This run uses the IHP SG13G2 PDK with a modified .lib file. The gates' delay, capacitance and power values were changed, so the results differ from those of the original IHP SG13G2. The other PDK files (.lef, .gds, wire RC) are unchanged.

`config.mk`:
```
export PLATFORM = ihp-sg13g2
export DESIGN_NAME = bk8_multiword_sequencer
export DESIGN_NICKNAME = d
export VERILOG_FILES = /design/src/rtl/bk8_multiword_sequencer.sv
export SDC_FILE = /design/constraint.sdc
export NUM_CORES = 1
export LEC_CHECK = 0
export ABC_AREA = 1
export BUFFER_PORTS_ARGS = -buffer_cell sg13g2_buf_2
export CAP_MARGIN = 20
export CORE_MARGIN = 18
export CORE_UTILIZATION = 45
export DETAILED_ROUTE_END_ITERATION = 12
export GPL_ROUTABILITY_DRIVEN = 0
export GPL_TIMING_DRIVEN = 0
export LIB_FILES = /design/modified/sg13g2_stdcell_typ_1p20V_25C.lib
export PLACE_DENSITY = 0.75
export REMOVE_ABC_BUFFERS = 1
export SYNTH_ARGS = -nofsm -noshare
export SYNTH_HDL_FRONTEND = slang
export SYNTH_SLANG_ARGS = --single-unit
```
`constraint.sdc`:
```
create_clock -name clk -period 1.05 [get_ports clk]
set_input_delay 0.0525 -clock clk [delete_from_list [all_inputs] [get_ports clk]]
set_output_delay 0.0525 -clock clk [all_outputs]
set_load 0.02 [all_outputs]
```
`src/rtl/bk8_multiword_sequencer.sv`:
```
`default_nettype none
// ---------------------------------------------------------------------------
// bk8_multiword_sequencer
// Multi-precision add/subtract: one 8-bit Brent-Kung adder reused per byte, LSB first.
// Rev 1.0
// ---------------------------------------------------------------------------
module bk8_multiword_sequencer #(
  parameter int WORDS = 4
) (
  input  logic                 clk,
  input  logic                 rst,
  input  logic                 in_valid,
  output logic                 in_ready,
  input  logic [8*WORDS-1:0]   in_a,
  input  logic [8*WORDS-1:0]   in_b,
  input  logic                 in_sub,
  input  logic                 in_cin,
  output logic                 out_valid,
  input  logic                 out_ready,
  output logic [8*WORDS-1:0]   out_sum,
  output logic                 out_cout,
  output logic                 out_ovf,
  output logic                 busy
);

  localparam int W    = 8 * WORDS;
  localparam int IDXW = (WORDS > 1) ? $clog2(WORDS) : 1;

  typedef enum logic [1:0] {
    S_IDLE = 2'd0,
    S_RUN  = 2'd1,
    S_DONE = 2'd2
  } state_t;

  state_t                  state_q, state_d;
  logic [WORDS-1:0][7:0]   a_q, a_d;
  logic [WORDS-1:0][7:0]   b_q, b_d;
  logic                    sub_q, sub_d;
  logic [IDXW-1:0]         idx_q, idx_d;
  logic                    carry_q, carry_d;
  logic [WORDS-1:0][7:0]   acc_q, acc_d;
  logic [W-1:0]            sum_q, sum_d;
  logic                    cout_q, cout_d;
  logic                    ovf_q, ovf_d;

  logic [7:0] x1, x2, g, p, c, s;
  logic       cin, cout;
  logic       g0, g10, g32, p32, g54, p54, g76, p76, g74, p74;
  logic       gg2, gg3, gg4, gg5, gg6, gg7;

  // Brent-Kung prefix tree; group terms "ggN" span bit N down to the carry-in.
  always_comb begin
    x1  = a_q[idx_q];
    x2  = b_q[idx_q] ^ {8{sub_q}};
    cin = carry_q;
    g   = x1 & x2;
    p   = x1 ^ x2;
    g0  = g[0] | (p[0] & cin);
    g10 = g[1] | (p[1] & g0);
    g32 = g[3] | (p[3] & g[2]);
    p32 = p[3] & p[2];
    g54 = g[5] | (p[5] & g[4]);
    p54 = p[5] & p[4];
    g76 = g[7] | (p[7] & g[6]);
    p76 = p[7] & p[6];
    gg3 = g32 | (p32 & g10);
    g74 = g76 | (p76 & g54);
    p74 = p76 & p54;
    gg7 = g74 | (p74 & gg3);
    gg5 = g54 | (p54 & gg3);
    gg2 = g[2] | (p[2] & g10);
    gg4 = g[4] | (p[4] & gg3);
    gg6 = g[6] | (p[6] & gg5);
    c    = {gg6, gg5, gg4, gg3, gg2, g10, g0, cin};
    s    = p ^ c;
    cout = gg7;
  end

  always_comb begin
    state_d = state_q;
    a_d     = a_q;
    b_d     = b_q;
    sub_d   = sub_q;
    idx_d   = idx_q;
    carry_d = carry_q;
    acc_d   = acc_q;
    sum_d   = sum_q;
    cout_d  = cout_q;
    ovf_d   = ovf_q;
    case (state_q)
      S_IDLE: begin
        if (in_valid) begin
          a_d     = in_a;
          b_d     = in_b;
          sub_d   = in_sub;
          idx_d   = '0;
          carry_d = in_sub ? ~in_cin : in_cin;
          state_d = S_RUN;
        end
      end
      S_RUN: begin
        acc_d[idx_q] = s;
        carry_d      = cout;
        if (idx_q == IDXW'(WORDS - 1)) begin
          sum_d   = acc_d;
          cout_d  = cout;
          // carry out of the MSB vs carry into it
          ovf_d   = cout ^ (x1[7] ^ x2[7] ^ s[7]);
          state_d = S_DONE;
        end else begin
          idx_d = idx_q + IDXW'(1);
        end
      end
      S_DONE: begin
        if (out_ready) state_d = S_IDLE;
      end
      default: state_d = S_IDLE;
    endcase
  end

  always_ff @(posedge clk) begin
    if (rst) begin
      state_q <= S_IDLE;
      a_q     <= '0;
      b_q     <= '0;
      sub_q   <= 1'b0;
      idx_q   <= '0;
      carry_q <= 1'b0;
      acc_q   <= '0;
      sum_q   <= '0;
      cout_q  <= 1'b0;
      ovf_q   <= 1'b0;
    end else begin
      state_q <= state_d;
      a_q     <= a_d;
      b_q     <= b_d;
      sub_q   <= sub_d;
      idx_q   <= idx_d;
      carry_q <= carry_d;
      acc_q   <= acc_d;
      sum_q   <= sum_d;
      cout_q  <= cout_d;
      ovf_q   <= ovf_d;
    end
  end

  assign in_ready  = (state_q == S_IDLE);
  assign out_valid = (state_q == S_DONE);
  assign busy      = (state_q == S_RUN);
  assign out_sum   = sum_q;
  assign out_cout  = cout_q;
  assign out_ovf   = ovf_q;

endmodule
`default_nettype wire

```
`ihp-sg13g2_excerpts/config.mk`:
```
# Some lines of ihp-sg13g2/config.mk
# The design's config.mk overrides what is set with ?=.
export DONT_USE_CELLS += \
sg13g2_lgcp_1 \
sg13g2_sighold \
sg13g2_slgcp_1 \
sg13g2_dfrbp_2
export MIN_ROUTING_LAYER    ?= Metal2
export MAX_ROUTING_LAYER    ?= Metal5
```
`ihp-sg13g2_excerpts/tech.lef`:
```
# Some lines of ihp-sg13g2/lef/sg13g2_tech.lef
LAYER Metal2
  TYPE ROUTING ;
  DIRECTION VERTICAL ;
  PITCH 0.48 ;
  WIDTH 0.20 ;
END Metal2
LAYER Metal3
  TYPE ROUTING ;
  DIRECTION HORIZONTAL ;
  PITCH 0.42 ;
  WIDTH 0.20 ;
END Metal3
LAYER Metal4
  TYPE ROUTING ;
  DIRECTION VERTICAL ;
  PITCH 0.48 ;
  WIDTH 0.20 ;
END Metal4
LAYER Metal5
  TYPE ROUTING ;
  DIRECTION HORIZONTAL ;
  PITCH 0.42 ;
  WIDTH 0.20 ;
END Metal5
# Some lines of ihp-sg13g2/lef/sg13g2_stdcell.lef
SITE CoreSite
  CLASS CORE ;
  SIZE 0.48 BY 3.78 ;
END CoreSite
```
`ihp-sg13g2_excerpts/setRC.tcl`:
```
# Some lines of ihp-sg13g2/setRC.tcl
# kohm/um and pF/um, for estimates until the routed wires are extracted.
set_layer_rc -layer Metal2 -resistance 2.53519E-03 -capacitance 1.69121E-04
set_layer_rc -layer Metal3 -resistance 1.54329E-03 -capacitance 1.82832E-04
set_layer_rc -layer Metal4 -resistance 6.31424E-04 -capacitance 1.66454E-04
set_layer_rc -layer Metal5 -resistance 6.84051E-04 -capacitance 8.57431E-05
set_wire_rc -signal -resistance 2.07259E-03 -capacitance 1.73072E-04
set_wire_rc -clock -resistance 2.48603E-03 -capacitance 1.44812E-04
```
`ihp-sg13g2_excerpts/modified/cells.lib`:
```
/* Modified .lib (not the original IHP SG13G2 values) */
/* An excerpt, not the whole library; the values are the modified ones that the flow read. Cells:
   for some kinds of gate, the type with the most instances after synthesis (run 1). Some cells of
   the worst setup path after layout (run 1) are included. Delay tables are given for some arcs of
   that path, cut to the rows and columns near its slews and loads. Of an arc's conditions, only
   those that set its delay on the path are kept. The other tables are samples, cut to their first
   index points. Other cells, attributes and tables are omitted. */
/* /design/modified/sg13g2_stdcell_typ_1p20V_25C.lib (modified) */
library (sg13g2_stdcell_typ_1p20V_25C) {
  delay_model : table_lookup;
  capacitive_load_unit (1,pf);
  leakage_power_unit : "1pW";
  time_unit : "1ns";
  voltage_unit : "1V";
  input_threshold_pct_fall : 50;
  input_threshold_pct_rise : 50;
  nom_voltage : 1.2;
  output_threshold_pct_fall : 50;
  output_threshold_pct_rise : 50;
  slew_lower_threshold_pct_fall : 20;
  slew_lower_threshold_pct_rise : 20;
  slew_upper_threshold_pct_fall : 80;
  slew_upper_threshold_pct_rise : 80;
  power_lut_template (POWER_7x7ds1) {
    variable_1 : input_transition_time;
    variable_2 : total_output_net_capacitance;
  }
  lu_table_template (TIMING_DELAY_7x7ds1) {
    variable_1 : input_net_transition;
    variable_2 : total_output_net_capacitance;
  }
  power_lut_template (passive_POWER_7x1ds1) {
    variable_1 : input_transition_time;
  }
  cell (sg13g2_a21oi_1) {
    area : 9.072;
    cell_leakage_power : 88.1473;
    pin (Y) {
      direction : "output";
      function : "!((A1*A2)+B1)";
      internal_power () {
        related_pin : "B1";
        rise_power (POWER_7x7ds1) {
          index_1 ("0.0186, 0.0966");
          index_2 ("0.001, 0.0234");
          values ( \
            "0.00286621, 0.00343808", \
            "0.00279024, 0.00312001" \
          );
        }
      }
    }
    pin (A1) {
      direction : "input";
      capacitance : 0.00337559;
      rise_capacitance : 0.00334423;
      fall_capacitance : 0.00340695;
    }
    pin (A2) {
      direction : "input";
      capacitance : 0.00341543;
      rise_capacitance : 0.00346732;
      fall_capacitance : 0.00336354;
    }
    pin (B1) {
      direction : "input";
      capacitance : 0.00322368;
      rise_capacitance : 0.00330266;
      fall_capacitance : 0.00314472;
    }
  }
  cell (sg13g2_a21oi_2) {
    area : 14.5152;
    pin (Y) {
      direction : "output";
      function : "!((A1*A2)+B1)";
      timing () {
        related_pin : "A1";
        timing_sense : negative_unate;
        timing_type : combinational;
        cell_fall (TIMING_DELAY_7x7ds1) {
          index_1 ("0.0186, 0.0966");
          index_2 ("0.001, 0.0468");
          values ( \
            "0.0180473, 0.0668145", \
            "0.0318619, 0.08783" \
          );
        }
      }
    }
    pin (A1) {
      direction : "input";
      capacitance : 0.0065106;
      rise_capacitance : 0.00644908;
      fall_capacitance : 0.00657212;
    }
    pin (A2) {
      direction : "input";
      capacitance : 0.00680991;
      rise_capacitance : 0.00691192;
      fall_capacitance : 0.0067079;
    }
    pin (B1) {
      direction : "input";
      capacitance : 0.00631692;
      rise_capacitance : 0.00647545;
      fall_capacitance : 0.00615839;
    }
  }
  cell (sg13g2_a22oi_1) {
    area : 10.8486;
    pin (Y) {
      direction : "output";
      function : "!((A1*A2)+(B1*B2))";
      timing () {
        related_pin : "A1";
        timing_sense : negative_unate;
        timing_type : combinational;
        when : "(A2 * B1)";
        cell_fall (TIMING_DELAY_7x7ds1) {
          index_1 ("0.0186, 0.0966");
          index_2 ("0.001, 0.0234, 0.039");
          values ( \
            "0.0222444, 0.069835, 0.101926", \
            "0.0380431, 0.0908545, 0.123153" \
          );
        }
      }
    }
    pin (A1) {
      direction : "input";
      capacitance : 0.00347604;
      rise_capacitance : 0.00345024;
      fall_capacitance : 0.00350185;
    }
    pin (A2) {
      direction : "input";
      capacitance : 0.00346717;
      rise_capacitance : 0.00352471;
      fall_capacitance : 0.00340965;
    }
    pin (B1) {
      direction : "input";
      capacitance : 0.00340241;
      rise_capacitance : 0.00355606;
      fall_capacitance : 0.00324878;
    }
    pin (B2) {
      direction : "input";
      capacitance : 0.00337724;
      rise_capacitance : 0.00344824;
      fall_capacitance : 0.00330624;
    }
  }
  cell (sg13g2_and2_1) {
    area : 9.072;
    cell_leakage_power : 96.327;
    pin (X) {
      direction : "output";
      function : "(A*B)";
      timing () {
        related_pin : "A";
        timing_sense : positive_unate;
        timing_type : combinational;
        cell_rise (TIMING_DELAY_7x7ds1) {
          index_1 ("0.0186, 0.0966, 0.174");
          index_2 ("0.001, 0.0234");
          values ( \
            "0.0543639, 0.110767", \
            "0.0807595, 0.137961", \
            "0.098081, 0.15596" \
          );
        }
      }
    }
    pin (A) {
      direction : "input";
      capacitance : 0.00282224;
      rise_capacitance : 0.00282425;
      fall_capacitance : 0.00282022;
    }
    pin (B) {
      direction : "input";
      capacitance : 0.00281509;
      rise_capacitance : 0.00287434;
      fall_capacitance : 0.00275584;
    }
  }
  cell (sg13g2_buf_1) {
    area : 7.2576;
    cell_leakage_power : 133.484;
    pin (X) {
      direction : "output";
      function : "A";
    }
    pin (A) {
      direction : "input";
      capacitance : 0.00215022;
      rise_capacitance : 0.00217809;
      fall_capacitance : 0.00212235;
    }
  }
  cell (sg13g2_buf_16) {
    area : 45.36;
    pin (X) {
      direction : "output";
      function : "A";
      timing () {
        related_pin : "A";
        timing_sense : positive_unate;
        timing_type : combinational;
        cell_rise (TIMING_DELAY_7x7ds1) {
          index_1 ("0.0186, 0.0966");
          index_2 ("0.001, 0.3744");
          values ( \
            "0.0279848, 0.064971", \
            "0.046805, 0.084388" \
          );
        }
      }
    }
    pin (A) {
      direction : "input";
      capacitance : 0.0161974;
      rise_capacitance : 0.016469;
      fall_capacitance : 0.0159258;
    }
  }
  cell (sg13g2_dfrbpq_1) {
    area : 48.9888;
    cell_leakage_power : 633.04;
    pin (Q) {
      direction : "output";
      function : "IQ";
    }
    pin (CLK) {
      direction : "input";
      capacitance : 0.00249271;
      rise_capacitance : 0.00267242;
      fall_capacitance : 0.00228306;
      internal_power () {
        rise_power (passive_POWER_7x1ds1) {
          index_1 ("0.0186, 0.0966");
          values ( \
            "0.0176749, 0.0170568" \
          );
        }
      }
    }
    pin (D) {
      direction : "input";
      capacitance : 0.00127766;
      rise_capacitance : 0.00126858;
      fall_capacitance : 0.00128675;
    }
    pin (RESET_B) {
      direction : "input";
      capacitance : 0.00457799;
      rise_capacitance : 0.00458693;
      fall_capacitance : 0.00457054;
    }
    ff (IQ,IQN) {
      clear : "RESET_B'";
      clocked_on : "CLK";
      next_state : "D";
    }
  }
  cell (sg13g2_dfrbpq_2) {
    area : 50.8032;
    pin (Q) {
      direction : "output";
      function : "IQ";
      timing () {
        related_pin : "CLK";
        timing_sense : non_unate;
        timing_type : rising_edge;
        cell_rise (TIMING_DELAY_7x7ds1) {
          index_1 ("0.0186, 0.0966, 0.174");
          index_2 ("0.001, 0.0468");
          values ( \
            "0.107187, 0.153117", \
            "0.131218, 0.177142", \
            "0.147658, 0.193572" \
          );
        }
      }
    }
    pin (CLK) {
      direction : "input";
      capacitance : 0.00250115;
      rise_capacitance : 0.00268116;
      fall_capacitance : 0.00229114;
    }
    pin (D) {
      direction : "input";
      capacitance : 0.00128095;
      rise_capacitance : 0.001272;
      fall_capacitance : 0.00128992;
    }
    pin (RESET_B) {
      direction : "input";
      capacitance : 0.00461765;
      rise_capacitance : 0.00462697;
      fall_capacitance : 0.00460988;
    }
    ff (IQ,IQN) {
      clear : "RESET_B'";
      clocked_on : "CLK";
      next_state : "D";
    }
  }
  cell (sg13g2_inv_1) {
    area : 5.4432;
    cell_leakage_power : 44.1022;
    pin (Y) {
      direction : "output";
      function : "!(A)";
    }
    pin (A) {
      direction : "input";
      capacitance : 0.00260938;
      rise_capacitance : 0.00265647;
      fall_capacitance : 0.0025623;
    }
  }
  cell (sg13g2_inv_8) {
    area : 18.144;
    pin (Y) {
      direction : "output";
      function : "!(A)";
      timing () {
        related_pin : "A";
        timing_sense : negative_unate;
        timing_type : combinational;
        cell_fall (TIMING_DELAY_7x7ds1) {
          index_1 ("0.0186, 0.0966");
          index_2 ("0.001, 0.1872");
          values ( \
            "0.00924352, 0.0419424", \
            "0.0180292, 0.0683739" \
          );
        }
      }
    }
    pin (A) {
      direction : "input";
      capacitance : 0.0204301;
      rise_capacitance : 0.0207954;
      fall_capacitance : 0.0200649;
    }
  }
  cell (sg13g2_nand2_1) {
    area : 7.2576;
    cell_leakage_power : 99.9321;
    pin (Y) {
      direction : "output";
      function : "!(A*B)";
      timing () {
        related_pin : "A";
        timing_sense : negative_unate;
        timing_type : combinational;
        cell_rise (TIMING_DELAY_7x7ds1) {
          index_1 ("0.0186, 0.0966");
          index_2 ("0.001, 0.0234, 0.039");
          values ( \
            "0.0174929, 0.0668824, 0.100174", \
            "0.0336533, 0.099725, 0.134204" \
          );
        }
      }
    }
    pin (A) {
      direction : "input";
      capacitance : 0.00303023;
      rise_capacitance : 0.00307402;
      fall_capacitance : 0.00298643;
    }
    pin (B) {
      direction : "input";
      capacitance : 0.00312703;
      rise_capacitance : 0.00325083;
      fall_capacitance : 0.00300321;
    }
  }
  cell (sg13g2_nor2_1) {
    area : 7.2576;
    cell_leakage_power : 67.9973;
    pin (Y) {
      direction : "output";
      function : "!(A+B)";
      internal_power () {
        related_pin : "B";
        rise_power (POWER_7x7ds1) {
          index_1 ("0.0186, 0.0966, 0.174");
          index_2 ("0.001, 0.0234");
          values ( \
            "0.00229732, 0.00272701", \
            "0.00221153, 0.00246651", \
            "0.00237001, 0.00244376" \
          );
        }
      }
    }
    pin (A) {
      direction : "input";
      capacitance : 0.00246295;
      rise_capacitance : 0.00243987;
      fall_capacitance : 0.00248604;
    }
    pin (B) {
      direction : "input";
      capacitance : 0.00236444;
      rise_capacitance : 0.00242414;
      fall_capacitance : 0.00230473;
    }
  }
  cell (sg13g2_nor2_2) {
    area : 10.8864;
    pin (Y) {
      direction : "output";
      function : "!(A+B)";
      timing () {
        related_pin : "A";
        timing_sense : negative_unate;
        timing_type : combinational;
        cell_rise (TIMING_DELAY_7x7ds1) {
          index_1 ("0.0186, 0.0966");
          index_2 ("0.001, 0.0234");
          values ( \
            "0.0260004, 0.070094", \
            "0.0414005, 0.0903527" \
          );
        }
      }
    }
    pin (A) {
      direction : "input";
      capacitance : 0.00470069;
      rise_capacitance : 0.00466366;
      fall_capacitance : 0.00473772;
    }
    pin (B) {
      direction : "input";
      capacitance : 0.0045395;
      rise_capacitance : 0.00465841;
      fall_capacitance : 0.00442058;
    }
  }
  cell (sg13g2_nor2b_2) {
    area : 12.7008;
    pin (Y) {
      direction : "output";
      function : "!(A+!B_N)";
      timing () {
        related_pin : "A";
        timing_sense : negative_unate;
        timing_type : combinational;
        cell_fall (TIMING_DELAY_7x7ds1) {
          index_1 ("0.0186, 0.0966, 0.174");
          index_2 ("0.001, 0.0468");
          values ( \
            "0.0132345, 0.0502999", \
            "0.025935, 0.0807919", \
            "0.0326181, 0.103722" \
          );
        }
      }
    }
    pin (A) {
      direction : "input";
      capacitance : 0.00459404;
      rise_capacitance : 0.00472066;
      fall_capacitance : 0.00446742;
    }
    pin (B_N) {
      direction : "input";
      capacitance : 0.00217118;
      rise_capacitance : 0.00220727;
      fall_capacitance : 0.0021351;
    }
  }
  cell (sg13g2_o21ai_1) {
    area : 9.072;
    cell_leakage_power : 177.296;
    pin (Y) {
      direction : "output";
      function : "!((A1+A2)*B1)";
      timing () {
        related_pin : "A1";
        timing_sense : negative_unate;
        timing_type : combinational;
        cell_rise (TIMING_DELAY_7x7ds1) {
          index_1 ("0.0186, 0.0966");
          index_2 ("0.001, 0.0234");
          values ( \
            "0.0568153, 0.190083", \
            "0.0810461, 0.217627" \
          );
        }
      }
    }
    pin (A1) {
      direction : "input";
      capacitance : 0.00340527;
      rise_capacitance : 0.00349882;
      fall_capacitance : 0.00331171;
    }
    pin (A2) {
      direction : "input";
      capacitance : 0.00337401;
      rise_capacitance : 0.00356282;
      fall_capacitance : 0.0031852;
    }
    pin (B1) {
      direction : "input";
      capacitance : 0.00324173;
      rise_capacitance : 0.00333262;
      fall_capacitance : 0.00315084;
    }
  }
  cell (sg13g2_tiehi) {
    area : 7.2576;
    cell_leakage_power : 55.7435;
    pin (L_HI) {
      direction : "output";
      function : "1";
    }
  }
  cell (sg13g2_xnor2_1) {
    area : 14.5152;
    cell_leakage_power : 247.354;
    pin (Y) {
      direction : "output";
      function : "!(A^B)";
      timing () {
        related_pin : "A";
        timing_sense : non_unate;
        timing_type : combinational;
        cell_rise (TIMING_DELAY_7x7ds1) {
          index_1 ("0.0186, 0.0966, 0.174");
          index_2 ("0.001, 0.0234, 0.039");
          values ( \
            "0.0451488, 0.154724, 0.229368", \
            "0.0680084, 0.181424, 0.25637", \
            "0.0822092, 0.204485, 0.280078" \
          );
        }
      }
    }
    pin (A) {
      direction : "input";
      capacitance : 0.004385;
      rise_capacitance : 0.00441088;
      fall_capacitance : 0.00435911;
    }
    pin (B) {
      direction : "input";
      capacitance : 0.00396888;
      rise_capacitance : 0.0039855;
      fall_capacitance : 0.00395227;
    }
  }
}
```
# results with the modified .lib
# Yosys cells after proc, flatten, opt, wreduce, memory -nomap -nowiden
# Cells that the tools add are included.
[totals]
reg_bits = 136
input_bits = 70
output_inout_bits = 37
elab_cells = 90
[classes]
addsub = 1
n_lt_le_gt_ge = 2
eq_ne = 7
n_mux = 17
bitwise_logic = 36
n_reduce_logical = 8
[op_table]
columns = ["op", "n"]
rows = [
  ["$bmux 8 s2", 2],
  ["$bwmux 32", 1],
  ["$mux 8", 3],
  ["$xor 8x8->8", 3],
  ["$and 1x1->1", 16],
  ["$demux 8 s2", 1],
  ["$or 1x1->1", 12],
  ["$mux 2", 5],
  ["$and 8x8->8", 1],
  ["$pmux 2 s3", 1],
  ["$reduce_and 2->1", 3],
  ["$reduce_and 3->1", 2],
  ["$eq 2x2->1 const B", 2],
  ["$ne 2x1->1 const B", 2],
  ["$ne 2x2->1 const B", 2],
  ["$pmux 2 s2", 1],
  ["$lt 2x3->1 const B", 1],
  ["$xor 1x1->1", 3],
  ["$add 2x1->2 const B", 1],
  ["$eq 2x1->1 const B", 1],
  ["$ge 2x1->1 const B", 1],
  ["$logic_not 2->1", 1],
  ["$mux 1", 2],
  ["$pmux 1 s2", 1],
  ["other kinds (3)", 3],
]

# Depth between registers and ports, before layout
# Gate-level depths: netlist (run 1).
[logic_depth]
depth_word = 17
mapped_depth = 25
depth_no_buf = 24

# Least setup slack after synthesis (run 1)
# OpenSTA, ideal clock, no wires.
[synth_path]
path_type = "reg-to-reg"
startpoint = "reg idx_q[0]"
endpoint = "reg sum_q[30] (netlist: out_sum[30])"
setup_time_ns = 0.073
t_arrival_ns = 0.934
required_ns = 0.977
path_slack_ns = 0.043
path_stages_with_launch = 21
path_buffers = 2
period_less_slack_ns = 1.007
cell_sequence = "dfrbpq_1 > buf_16 > nor2_2 > buf_8 > a22oi_1 > nand2_2 > xnor2_1 > xnor2_1 > nor2b_2 > nor2b_2 > nor2b_2 > nor2b_2 > nor2b_2 > nor2b_2 > nor2b_2 > nor2b_2 > xnor2_1 > nor2_1 > nor2_2 > inv_2 > a21oi_2"
[synth_via]
elab_chain_cells = 14
elab_cells_between_ends = 30
classes_between = "order compare (2); eq/ne (1); mux (7); bitwise (18); reduce/logical (2)"
[synth_lines]
columns = ["element", "line_no", "rtl"]
rows = [
  ["start, declared", "39", "logic [IDXW-1:0] idx_q, idx_d;"],
  ["start signal, assigned", "138", "idx_q <= idx_d;"],
  ["$bmux 8 s2", "54", "x2 = b_q[idx_q] ^ {8{sub_q}};"],
  ["$mux 8 (implied by the code)", "54", ""],
  ["$xor 8x8->8", "54", ""],
  ["$xor 8x8->8", "57", "p = x1 ^ x2;"],
  ["$and 1x1->1", "58", "g0 = g[0] | (p[0] & cin);"],
  ["$or 1x1->1", "58", ""],
  ["$and 1x1->1", "59", "g10 = g[1] | (p[1] & g0);"],
  ["$or 1x1->1", "59", ""],
  ["$and 1x1->1", "66", "gg3 = g32 | (p32 & g10);"],
  ["$or 1x1->1", "66", ""],
  ["$and 1x1->1", "70", "gg5 = g54 | (p54 & gg3);"],
  ["$or 1x1->1", "70", ""],
  ["$xor 8x8->8", "75", "s = p ^ c;"],
  ["$bwmux 32", "102", "acc_d[idx_q] = s;"],
  ["end signal, assigned", "141", "sum_q <= sum_d;"],
  ["end, declared", "42", "logic [W-1:0] sum_q, sum_d;"],
]
# Several ways; a longest one is shown, not always the timed one. The select of a mux whose other input is x is not followed.
# A chain may end at the register's enable or synchronous reset.

# Worst setup path in the final report (run 1)
[layout_path]
startpoint = "reg idx_q[0]"
endpoint = "reg acc_q[7] in the netlist's numbering"
[layout_via]
elab_chain_cells = 16
elab_cells_between_ends = 30
classes_between = "order compare (2); mux (7); bitwise (20); reduce/logical (1)"
[layout_lines]
columns = ["element", "line_no", "rtl"]
rows = [
  ["$bmux 8 s2", "54", ""],
  ["$mux 8 (implied by the code)", "54", ""],
  ["$xor 8x8->8", "54", ""],
  ["$xor 8x8->8", "57", ""],
  ["$and 1x1->1", "58", ""],
  ["$or 1x1->1", "58", ""],
  ["$and 1x1->1", "59", ""],
  ["$or 1x1->1", "59", ""],
  ["$and 1x1->1", "66", ""],
  ["$or 1x1->1", "66", ""],
  ["$and 1x1->1", "70", ""],
  ["$or 1x1->1", "70", ""],
  ["$and 1x1->1", "73", "gg6 = g[6] | (p[6] & gg5);"],
  ["$or 1x1->1", "73", ""],
  ["$xor 8x8->8", "75", ""],
  ["$bwmux 32 *", "102", ""],
  ["end signal, assigned", "129", "acc_q <= '0;"],
  ["end signal, assigned", "140", "acc_q <= acc_d;"],
  ["end, declared", "41", "logic [WORDS-1:0][7:0] acc_q, acc_d;"],
]
# Every way passes the cells marked *; elsewhere a longest branch is shown, timed or not. The select of a mux whose other input is x is not followed.

# Use of the excerpt's cells after synthesis (run 1)
[synth_cells_by_type]
columns = ["cell", "n", "area_um2"]
rows = [
  ["nor2_1", 226, 1640.2],
  ["dfrbpq_1", 128, 6270.6],
  ["a21oi_1", 115, 1043.3],
  ["inv_1", 94, 511.7],
  ["buf_1", 49, 355.6],
  ["a22oi_1", 29, 314.6],
  ["xnor2_1", 18, 261.3],
  ["nor2b_2", 12, 152.4],
  ["nand2_1", 9, 65.3],
  ["nor2_2", 6, 65.3],
  ["a21oi_2", 5, 72.6],
  ["and2_1", 5, 45.4],
  ["buf_16", 2, 90.7],
  ["inv_8", 2, 36.3],
  ["o21ai_1", 2, 18.1],
  ["tiehi", 1, 7.3],
  ["other types (12)", 100, 985.2],
  ["all cells", 803, 11935.8],
]

# Slew, load and delay along the final worst setup path (run 1)
# With extracted wires. A load is pins plus wire; the timer also models wire resistance, so a delay can differ from the table's value at that load.
[layout_path_start]
path_type = "reg-to-reg"
launch_clk_at_ns = 0.1608
[layout_arcs]
columns = ["cell", "arc", "edges", "wire_delay_in_ns", "input_slew_ns", "fanout", "output_load_pF", "arc_delay_ns"]
rows = [
  ["dfrbpq_2", "CLK -> Q", "rise -> rise", 0.0000, 0.0113, 5, 0.0308, 0.1345],
  ["buf_8", "A -> X", "rise -> rise", 0.0006, 0.0470, 1, 0.0214, 0.0388],
  ["inv_8", "A -> Y", "rise -> fall", 0.0001, 0.0125, 2, 0.0097, 0.0100],
  ["nor2_2", "A -> Y", "fall -> rise", 0.0001, 0.0054, 1, 0.0107, 0.0420],
  ["buf_8", "A -> X", "rise -> rise", 0.0001, 0.0407, 2, 0.0269, 0.0383],
  ["buf_16", "A -> X", "rise -> rise", 0.0002, 0.0136, 7, 0.0370, 0.0302],
  ["a22oi_1", "A1 -> Y", "rise -> fall", 0.0004, 0.0113, 3, 0.0129, 0.0457],
  ["buf_1", "A -> X", "fall -> fall", 0.0001, 0.0479, 1, 0.0090, 0.0424],
  ["a21oi_2", "A1 -> Y", "fall -> rise", 0.0001, 0.0187, 2, 0.0119, 0.0375],
  ["inv_2", "A -> Y", "rise -> fall", 0.0001, 0.0399, 1, 0.0093, 0.0192],
  ["a21oi_2", "A2 -> Y", "fall -> rise", 0.0001, 0.0134, 2, 0.0091, 0.0365],
  ["nor2_2", "A -> Y", "rise -> fall", 0.0001, 0.0307, 2, 0.0091, 0.0252],
  ["(+5 left out)", "n/a", "n/a", "n/a", "n/a", "n/a", "n/a", "n/a"],
  ["nor2b_2", "A -> Y", "fall -> rise", 0.0000, 0.0179, 2, 0.0117, 0.0411],
  ["nor2b_2", "A -> Y", "rise -> fall", 0.0002, 0.0424, 1, 0.0055, 0.0213],
  ["nor2b_2", "A -> Y", "fall -> rise", 0.0000, 0.0178, 2, 0.0102, 0.0382],
  ["nor2b_2", "A -> Y", "rise -> fall", 0.0001, 0.0386, 1, 0.0066, 0.0215],
  ["nor2b_2", "A -> Y", "fall -> rise", 0.0001, 0.0189, 2, 0.0225, 0.0622],
  ["nor2b_2", "A -> Y", "rise -> fall", 0.0007, 0.0706, 3, 0.0133, 0.0348],
  ["buf_1", "A -> X", "fall -> fall", 0.0001, 0.0248, 1, 0.0080, 0.0362],
  ["nor3_2", "B -> Y", "fall -> rise", 0.0001, 0.0169, 1, 0.0053, 0.0550],
  ["nor2_2", "A -> Y", "rise -> fall", 0.0000, 0.0460, 1, 0.0116, 0.0317],
  ["buf_8", "A -> X", "fall -> fall", 0.0001, 0.0217, 4, 0.0385, 0.0385],
  ["a21oi_2", "A1 -> Y", "fall -> rise", 0.0012, 0.0147, 2, 0.0180, 0.0457],
  ["a21oi_2", "A1 -> Y", "rise -> fall", 0.0002, 0.0500, 1, 0.0044, 0.0274],
]
[layout_capture]
t_arrival_ns = 1.2818
required_ns = 1.1359
path_slack_ns = -0.1460

# results with the modified .lib
==> flow_metrics.py, run 1 <==
metrics = {
    "timing": {
        "grt_setup_unrepaired": "yes",
        "skew_ns": 0.00403,
        "fmax_ghz": 0.836,
        "drv_fanout": 1,
        "post-route-min-period_ns": 1.20,
        "setup_viol": 30,
        "timing.final.crit_share": 1.14,
        "slew_headroom": 0.941,
        "setup_slack_ns": -0.146,
        "max_slew.worst_pin.slew_ns": 0.148,
        "hold_viol": 0,
        "drv_slew": 0,
    },
    "yosys": {
        "synth.area.top_cells": "dfrbpq_1 53%, nor2_1 14%, a21oi_1 8.7%",
        "mappedNetlistArea_um2": 11900,
        "synthDistinctLibCells": 28,
        "syn_inst": 803,
        "syn_area_per_cell_um2": 14.9,
        "synth_top_area_share": 0.525,
        "yosysSeqAreaShare": 0.525,
        "yosysWarnings": 1,
        "yosysTopAreaCell": "dfrbpq_1",
        "ys.flop_type": "dfrbpq_1",
        "ys_seq_elements": 128,
    },
    "clocking": {
        "cts_made_buffers": 49,
        "cts_buffer_depth": 3,
        "cts_tree": "done",
        "insertion_delay_ns": 0.16,
        "path_clk_slew_ns": 0.01,
        "cts_sinks": 128,
        "h-tree-depth": 5,
        "cts_root_buf": "buf_8",
    },
    "cells_and_area": {
        "fin_util": 0.669,
        "diodes": 0,
        "syn_to_final_growth_pct": 44.3,
        "nets": 1301,
        "drive_above_1_share": 0.223,
        "fin_cells": 1229,
    },
    "route": {
        "drtIter0Drc": 283,
        "via_per_inst": 5.14,
        "drc": 0,
        "wl_metal2_mm": 15.3,
        "dr.pass1.iters": 4,
        "post_drt_wl_per_cell_um": 22.8,
        "wl_metal4_mm": 1.06,
        "metal3_length_mm": 11.6,
        "ant_nets": 0,
        "vias": 6314,
        "finalWirelength_mm": 28.0,
    },
    "setup_path": {
        "crit_fanout": 7,
        "worst_ep_arrival_time_ns": 1.28,
        "critPathLaunchType": "flop",
        "crit_path_end_kind": "flop",
        "r2r_end": "acc_q[7]",
        "cp_slowest_cell": "dfrbpq_2",
        "max_stage_delay_ns": 0.13,
        "endpoint": "acc_q[7]",
        "cp.required_ns": 1.14,
        "rrSetupSlack_ns": -0.15,
        "crit_type": "reg2reg",
        "critPathLaunch": "idx_q[0]",
        "ff2ff_path_depth": 28,
        "crit-reg2reg-launch": "idx_q[0]",
        "crit_top_cell": "nor2b_2",
    },
    "placement": {
        "dp_slack_ns": -0.400,
        "io_buffers": 106,
        "dpl.hpwl_mm": 19.3,
        "dp.cells": 1068,
    },
    "global_routing": {
        "grt_usage": 0.0952,
        "grt.overflow.total": 0,
        "antenna_found_initial": 0,
        "grt_max_degree": 17,
        "grt_pass1_wl_mm": 43.4,
        "grt_pass1_vias": 6494,
    },
    "floorplanning": {
        "ios": 107,
        "tap_cells": 0,
        "die_w_um": 199,
        "rows": 42,
        "die_h_um": 199,
        "die_area_um2": 39500,
        "start_util": 0.463,
        "fp.coreArea_um2": 25800,
    },
    "run_status": {
        "violations": "fanout limit, setup timing",
        "status": "finished, violations left",
    },
    "power_and_ir_drop": {
        "leakage_uw": 0.670,
        "p_total_uw": 20300,
        "power.density_nw_per_um2": 1180,
        "vdd_ir_drop_max_mv": 12.6,
    },
    "job": {
        "maxCapViolations": 0,
    },
    "min_path": {
        "min_path_type": "in2reg",
    },
}
-- state kept, by name, indices dropped and copies added, names as in the netlist --
name	cells
out_ovf	1
acc_q	24
b_q	32
carry_q	1
state_q	2
sub_q	1
idx_q	2
a_q	32
out_sum	32
out_cout	1
-- cells by family (layout without fill, tap and decap cells) --
logic type	count (synthesis)	after routing	synth area share
XOR/XNOR	19	19	0.0231
flip-flops	128	128	0.525
AND/OR/NAND/NOR	349	349	0.236
AO/OA/AOI/OAI	152	152	0.123
other	1	128	0.000608
buffers and inverters	154	453	0.0921
-- cell type report --
cell class                 count  area [um^2]
clock buffer                  49         1500
fill                        1259         8530
inverter                      99          575
multi-input combinational    520         4810
sequential                   128         6270
tie                          128          929
timing repair buffer         305         3130
-- through the flow --
step | hold WS, ns | TNS (ns) | instance area [um^2]
3_5_place_dp | 0.157 | -12.67 | 13900
5_1_grt | 0.00115 | -4.98 | 17200
3_3_place_gp | 0.156 | -131.36 | 13300
6_report | 0.00847 | -2.37 | 17200
2_1_floorplan | 0.0827 | -44.99 | 12300
4_1_cts | 0.000160 | -2.15 | 16900
-- cell usage in the layout, fill, tap and decap left out, types with 5 or more instances in the layout --
cell	n
nor2_1	207
tiehi	128
dfrbpq_1	126
buf_2	123
buf_1	114
inv_1	93
a21oi_1	90
nor3_1	69
dlygate4sd3_1	55
buf_8	41
a21oi_2	30
a22oi_1	29
nor2_2	25
xnor2_1	18
buf_16	17
nor2b_2	14
nor2b_1	8
nor3_2	7
nand2_1	6
nand2_2	5
and2_1	5
-- report_power, final --
group          internal (uW)  switching [uW]  total (uW)
clock                   5260            1730        6990
combinational           1050             985        2030
sequential             11200            88.4       11300
-- worst min path at each step --
stage | endpoint | startpoint | cells after the start
2_1_floorplan | state_q[1] | rst | 1
3_3_place_gp | b_q[31] | in_b[31] | 3
3_5_place_dp | a_q[11] | in_a[11] | 3
4_1_cts | a_q[0] | in_a[0] | 3
5_1_grt | state_q[1] | out_ready | 3
6_report | a_q[29] | in_a[29] | 3
-- critical path: cells and delay by family (launching register included) --
kind,cells,cell delay (ns)
compound gates,5,0.21
buf+inv,8,0.26
simple gates,15,0.54
flops,1,0.13
-- repair_timing --
item	CTS	global route
endpoints found under the setup margin	56	53
pin swaps	20	16
hold buffers	55	0
endpoints found under the hold margin	55	0
gates cloned	0	0
setup buffers	45	27
gates resized for setup	42	46
-- metal layers --
layer | GRT usage | part of all wire | vias to the layer above
Metal5 | 0 | 0.0012 | -
Metal4 | 0.00247 | 0.038 | 4
Metal2 | 0.244 | 0.55 | 2746
Metal1 | - | - | 3408
Metal3 | 0.146 | 0.41 | 156
-- cells in the mapped netlist, drive strengths merged (5+ instances only) --
| cell | count |
|---|---|
| nor2 | 232 |
| dfrbpq | 128 |
| a21oi | 120 |
| inv | 99 |
| nor3 | 76 |
| buf | 55 |
| a22oi | 29 |
| nor2b | 22 |
| xnor2 | 18 |
| nand2 | 11 |
| and2 | 5 |
(Power assumes the default switching activity.)
==> inputs of run 2 (changes only) <==
--- a/config.mk
+++ b/config.mk
@@ -14,7 +14,8 @@
 export GPL_ROUTABILITY_DRIVEN = 0
 export GPL_TIMING_DRIVEN = 0
 export LIB_FILES = /design/modified/sg13g2_stdcell_typ_1p20V_25C.lib
-export PLACE_DENSITY = 0.75
+export PLACE_DENSITY = 0.72
+export RECOVER_POWER = 50
 export REMOVE_ABC_BUFFERS = 1
 export SYNTH_ARGS = -nofsm -noshare
 export SYNTH_HDL_FRONTEND = slang
==> constraint.sdc (replaced) <==
create_clock -name clk -period 1.3 [get_ports clk]
set_input_delay 0.065 -clock clk [delete_from_list [all_inputs] [get_ports clk]]
set_output_delay 0.065 -clock clk [all_outputs]
set_load 0.02 [all_outputs]
# results with the modified .lib
==> run 2 against run 1 <==
The flow finishes with violations (fanout limit). Fmax shrank 0.42%. Worst setup slack better by 0.24 ns. Sequential share of layout area rose by 2.5 points. Clock skew rose by 0.00079 ns. Count of clock-buffer cells in the layout did not move. Cell count fell by 5.5%. Critical path depth down 4. Largest cell class unchanged. Largest power group unchanged. Highest routed layer unchanged.
==> flow_metrics.py, run 2 (synthesis results as in run 1) <==
metrics = {
    "run_status": {
        "status": "finished, violations left",
        "violations": "fanout limit",
    },
    "timing": {
        "hold_viol": 0,
        "slew_headroom": 0.918,
        "skew_ns": 0.00482,
        "timing.final.crit_share": 0.924,
        "fin_tns_setup_ns": 0,
        "drv_fanout": 1,
        "drv_slew": 0,
        "holdWs_ns": 0.0109,
        "post-route-min-period_ns": 1.20,
        "setup_viol": 0,
        "max_slew.worst_pin.slew_ns": 0.206,
        "fmax_ghz": 0.833,
    },
    "clocking": {
        "path_clk_slew_ns": 0.01,
        "cts_buffer_depth": 3,
        "h-tree-depth": 5,
        "cts_root_buf": "buf_8",
        "cts_made_buffers": 49,
        "cts_sinks": 128,
        "insertion_delay_ns": 0.17,
        "cts_tree": "done",
    },
    "route": {
        "dr.pass1.iters": 4,
        "finalWirelength_mm": 25.1,
        "wl_metal2_mm": 13.7,
        "ant_nets": 0,
        "metal3_length_mm": 10.9,
        "wl_metal4_um": 430,
        "drc": 0,
        "drtIter0Drc": 227,
        "vias": 5822,
        "via_per_inst": 5.01,
        "post_drt_wl_per_cell_um": 21.6,
    },
    "job": {
        "maxCapViolations": 0,
    },
    "min_path": {
        "min_delay_path_depth": 3,
        "min_path_type": "in2reg",
        "hp-start": "in_a[25]",
        "min_to": "a_q[25]",
    },
    "setup_path": {
        "crit_type": "reg2reg",
        "rrSetupSlack_ns": 0.1,
        "cp.required_ns": 1.39,
        "ff2ff_path_depth": 24,
        "r2r_end": "acc_q[23]",
        "worst_ep_arrival_time_ns": 1.29,
        "crit-reg2reg-launch": "idx_q[1]",
        "crit_fanout": 8,
        "crit_path_end_kind": "flop",
        "critPathLaunchType": "flop",
    },
    "cells_and_area": {
        "nets": 1234,
        "syn_to_final_growth_pct": 35.1,
        "layout_common_cells": "226 x nor2_1, 128 x tiehi, 126 x dfrbpq_1",
        "diodes": 0,
        "drive_above_1_share": 0.145,
        "final_common_cell": "nor2_1",
    },
    "floorplanning": {
        "start_util": 0.463,
        "die_area_um2": 39500,
        "die_h_um": 199,
        "rows": 42,
        "fp.coreArea_um2": 25800,
        "tap_cells": 0,
        "die_w_um": 199,
        "ios": 107,
    },
    "global_routing": {
        "grt_usage": 0.0861,
        "grt_pass1_wl_mm": 39.2,
        "grt_max_degree": 17,
        "grt_pass1_vias": 5992,
        "grt.overflow.total": 0,
        "antenna_found_initial": 0,
    },
    "power_and_ir_drop": {
        "leakage_uw": 0.704,
        "power.density_nw_per_um2": 995,
        "vdd_ir_drop_max_mv": 16.0,
    },
    "placement": {
        "io_buffers": 106,
        "dpl.hpwl_mm": 18.8,
    },
}
run 2: how the worst max path moves through the flow:
stage	startpoint	to	slack [ns]	cells after the start
detailed placement	idx_q[0]	out_sum[30]	-0.20	21
finish	idx_q[1]	acc_q[23]	0.1	24
CTS	idx_q[0]	acc_q[23]	0.01	22
global placement	state_q[0]	out_ovf	-1.10	8
global route	idx_q[1]	out_sum[30]	-0.003	22
floorplan	state_q[0]	out_ovf	-0.29	8
run 2: worst max-delay path, stage by stage (launching register included):
cell and delay (ns):
dfrbpq_2 0.14, nor2_2 0.03, buf_1 0.07, buf_4 0.07, a22oi_1 0.05, nand2_1 0.03
nor2_1 0.02, nor3_1 0.06, nor2_1 0.04, nor2b_1 0.05, nor2b_2 0.05, nor2b_2 0.02
nor2b_2 0.04, nor2b_2 0.02, nor2b_2 0.04, nor2b_2 0.02, nor2b_2 0.04, nor2b_2 0.02
nor2b_2 0.06, nor2b_2 0.03, nor3_1 0.07, nor2_2 0.03, buf_8 0.04, a21oi_2 0.04
a21oi_1 0.03
run 2: repair_timing:
action	in CTS	in global routing
endpoints found under the hold margin	37	0
pin swaps	3	3
resized for setup	8	11
setup endpoints to repair	34	27
setup buffers	3	11
hold buffers	37	0
run 2: where the power goes:
group | total (uW) | switching [uW] | internal, uW
combinational | 1290 | 661 | 628
clock | 5650 | 1400 | 4250
sequential | 9110 | 66.3 | 9050
run 2: layout make-up:
type	count	area, um^2
flip-flops and latches	128	6270
fillers	1356	9630
repair buffers	238	2280
multi-input cells	520	4570
inverters	99	573
clock buffers	49	1500
tie cells	128	929
run 2: per-stage QoR:
stage | instances | setup slack (ns) | power (uW) | util | cell area (um^2)
finish | 1162 | 0.0990 | 16100 | 0.626 | 16100
global route | 1162 | -0.00284 | 16400 | 0.626 | 16100
CTS | 1152 | 0.0111 | 16100 | 0.623 | 16100
detailed placement | 1063 | -0.199 | 10300 | 0.539 | 13900
global placement | 981 | -1.10 | 10200 | 0.516 | 13300
floorplan | 875 | -0.294 | 9870 | - | 12300
run 2: metal layers:
layer / GRT usage / share of wire / up-vias
Metal2: 0.216 / 0.55 / 2482
Metal3: 0.136 / 0.43 / 68
Metal5: 0 / 0.0013 / -
Metal1: - / - / 3268
Metal4: 0.000897 / 0.017 / 4
==> inputs of run 3 (changes only) <==
--- a/config.mk
+++ b/config.mk
@@ -5,7 +5,6 @@
 export SDC_FILE = /design/constraint.sdc
 export NUM_CORES = 1
 export LEC_CHECK = 0
-export ABC_AREA = 1
 export BUFFER_PORTS_ARGS = -buffer_cell sg13g2_buf_2
 export CAP_MARGIN = 20
 export CORE_MARGIN = 18
# results with the modified .lib
==> run 3 against run 2 <==
Largest cell class unchanged. Die area decreased by 0.75%. Largest power group unchanged. Sequential power decreased by 2%. Clock skew decreased by 0.0017 ns. Combinational power decreased by 17%. Fmax decreased by 2.4%. Count of clock-buffer cells in the layout unchanged. Global-route usage increased by 0.35 points. Register-to-register slack got worse by 0.03 ns. The flow still finishes with violations (fanout limit). Design area increased by 2.3%. Utilization increased by 1.6 points. Critical endpoint is now out_ovf. Worst setup slack got worse by 0.029 ns.
==> flow_metrics.py, run 3 <==
metrics = {
    "run_status": {
        "status": "finished, violations left",
        "violations": "fanout limit",
    },
    "yosys": {
        "synth_commonest_cells": "198 x nand2_1, 128 x dfrbpq_1, 118 x a21oi_1, 59 x buf_1, 49 x nor2_1",
        "ys.flop_type": "dfrbpq_1",
        "synth_top_area_share": 0.530,
        "synthDistinctLibCells": 31,
        "synth.most_common_cell": "nand2_1",
        "mappedNetlistArea_um2": 11800,
        "yosysTopAreaCell": "dfrbpq_1",
        "synth.area.top_cells": "dfrbpq_1 53%, nand2_1 12%, a21oi_1 9.1%",
        "yosysSeqAreaShare": 0.530,
        "ys_seq_elements": 128,
        "syn_inst": 722,
        "yosysWarnings": 1,
        "syn_area_per_cell_um2": 16.4,
    },
    "setup_path": {
        "cp.required_ns": 1.39,
        "crit_path_end_kind": "flop",
        "critPathLaunchType": "flop",
        "crit_fanout": 8,
        "crit-reg2reg-launch": "idx_q[0]",
        "worst_ep_arrival_time_ns": 1.32,
        "crit_type": "reg2reg",
        "critPathLaunch": "idx_q[0]",
    },
    "clocking": {
        "insertion_delay_ns": 0.16,
        "cts_tree": "done",
        "cts_sinks": 128,
        "cts_root_buf": "buf_8",
        "cts_buffer_depth": 3,
        "h-tree-depth": 5,
        "path_clk_slew_ns": 0.01,
        "cts_made_buffers": 49,
    },
    "power_and_ir_drop": {
        "power_frac_clock": 0.360,
        "share_seq_of_total_power": 0.571,
        "p_total_uw": 15600,
        "leakage_uw": 0.705,
        "power_switching_uw": 1930,
        "vdd_ir_drop_max_mv": 21.9,
        "p_comb_frac": 0.069,
        "power.density_nw_per_um2": 948,
        "p_int_uw": 13700,
        "p_sw_frac": 0.123,
    },
    "floorplanning": {
        "die_h_um": 198,
        "fp.coreArea_um2": 25700,
        "tap_cells": 0,
        "die_area_um2": 39300,
        "ios": 107,
        "die_w_um": 198,
        "rows": 42,
        "start_util": 0.461,
    },
    "cells_and_area": {
        "regArea_um2": 6270,
        "multiInputGateArea_um2": 4970,
        "diodes": 0,
        "fin_util": 0.642,
        "layout_common_cells": "198 x nand2_1, 128 x tiehi, 126 x dfrbpq_1",
        "design_area_um2": 16500,
        "fillers": 1276,
        "nets": 1174,
        "drive_above_1_share": 0.124,
        "syn_to_final_growth_pct": 39.5,
        "final_common_cell": "nand2_1",
    },
    "global_routing": {
        "grt_max_degree": 17,
        "grt_usage": 0.0896,
        "grt_pass1_wl_mm": 40.6,
        "antenna_found_initial": 0,
        "grt_pass1_vias": 6132,
        "grt.overflow.total": 0,
    },
    "timing": {
        "drv_fanout": 1,
        "post-route-min-period_ns": 1.23,
        "fmax_ghz": 0.813,
        "slew_headroom": 0.915,
        "drv_slew": 0,
        "hold_viol": 0,
        "grt_setup_unrepaired": "no",
        "timing.final.crit_share": 0.946,
        "max_slew.worst_pin.slew_ns": 0.212,
        "skew_ns": 0.00309,
        "setup_viol": 0,
    },
    "route": {
        "finalWirelength_mm": 25.8,
        "ant_nets": 0,
        "metal3_length_mm": 10.7,
        "wl_metal2_mm": 14.4,
        "vias": 5904,
        "wl_metal4_um": 711,
        "dr.pass1.iters": 4,
        "drc": 0,
        "drtIter0Drc": 322,
        "via_per_inst": 5.36,
        "post_drt_wl_per_cell_um": 23.4,
    },
    "min_path": {
        "hp-start": "in_valid",
        "min_path_type": "in2reg",
    },
    "job": {
        "maxCapViolations": 0,
    },
    "placement": {
        "io_buffers": 106,
        "dpl_cell_area_um2": 13700,
        "dpl.hpwl_mm": 18.2,
    },
}
-- run 3: area by class of cell --
cell class / count / area share
clock buffer: 49 / 0.0912
inverter: 11 / 0.00363
multi-input combinational: 517 / 0.301
sequential: 128 / 0.380
tie: 128 / 0.0563
timing repair buffer: 269 / 0.167
-- run 3: power groups by stage --
stage               sequential [uW]  combinational, uW  clock, uW
finish                         8940               1070       5630
global route                   8950               1170       5860
CTS                            8940               1030       5660
detailed placement             8970                862          0
global placement               8990                779          0
floorplan                      8970                550          0
-- run 3: what timing repair did --
| action | 4_1_cts | 5_1_grt |
|---|---|---|
| setup endpoints to repair | 35 | 23 |
| setup buffers | 16 | 10 |
| gates resized for setup | 9 | 4 |
| pin swaps | 5 | 2 |
| hold buffers | 64 | 2 |
| hold endpoints to repair | 64 | 2 |
-- run 3: worst paths after layout --
kind,endpoint,slack (ns),cells after the start
max,out_ovf,0.07,12
min,state_q[0],0.04,3
max reg2reg,out_ovf,0.07,12
min reg2reg,out_sum[24],0.17,2
-- run 3: per-stage QoR --
stage / setup slack (ns) / std cells / setup TNS [ns] / hold slack [ns]
floorplan: -0.182 / 784 / -1.35 / 0.0952
global placement: -0.803 / 890 / -45.39 / 0.158
detailed placement: -0.412 / 961 / -9.10 / 0.159
CTS: 0.00597 / 1090 / 0 / 0.00381
global route: 0.00631 / 1102 / 0 / 0.0303
finish: 0.0698 / 1102 / 0 / 0.0449
-- run 3: critical path, stage by stage, from the launching register on --
cell	delay [ns]
dfrbpq_2	0.12
buf_8	0.05
buf_8	0.05
mux4_1	0.25
nand3b_1	0.05
and4_2	0.17
nor4_2	0.03
buf_2	0.04
o21ai_1	0.07
buf_2	0.05
and3_1	0.09
mux4_1	0.13
a21o_1	0.05
-- run 3: cell families (layout without fill, tap and decap cells) --
logic type | after synthesis | count (layout) | share of synthesized area
AO/OA/AOI/OAI | 154 | 154 | 0.122
AND/OR/NAND/NOR | 325 | 325 | 0.217
buffers and inverters | 76 | 329 | 0.0494
flip-flops | 128 | 128 | 0.530
multiplexers | 18 | 18 | 0.0563
XOR/XNOR | 20 | 20 | 0.0245
other | 1 | 128 | 0.000614
-- run 3: per-layer routing --
metal	share of wire	up-vias	GRT usage
Metal1	-	3161	-
Metal2	0.56	2624	0.235
Metal3	0.42	119	0.134
Metal4	0.028	0	0.00147
Metal5	0	-	0
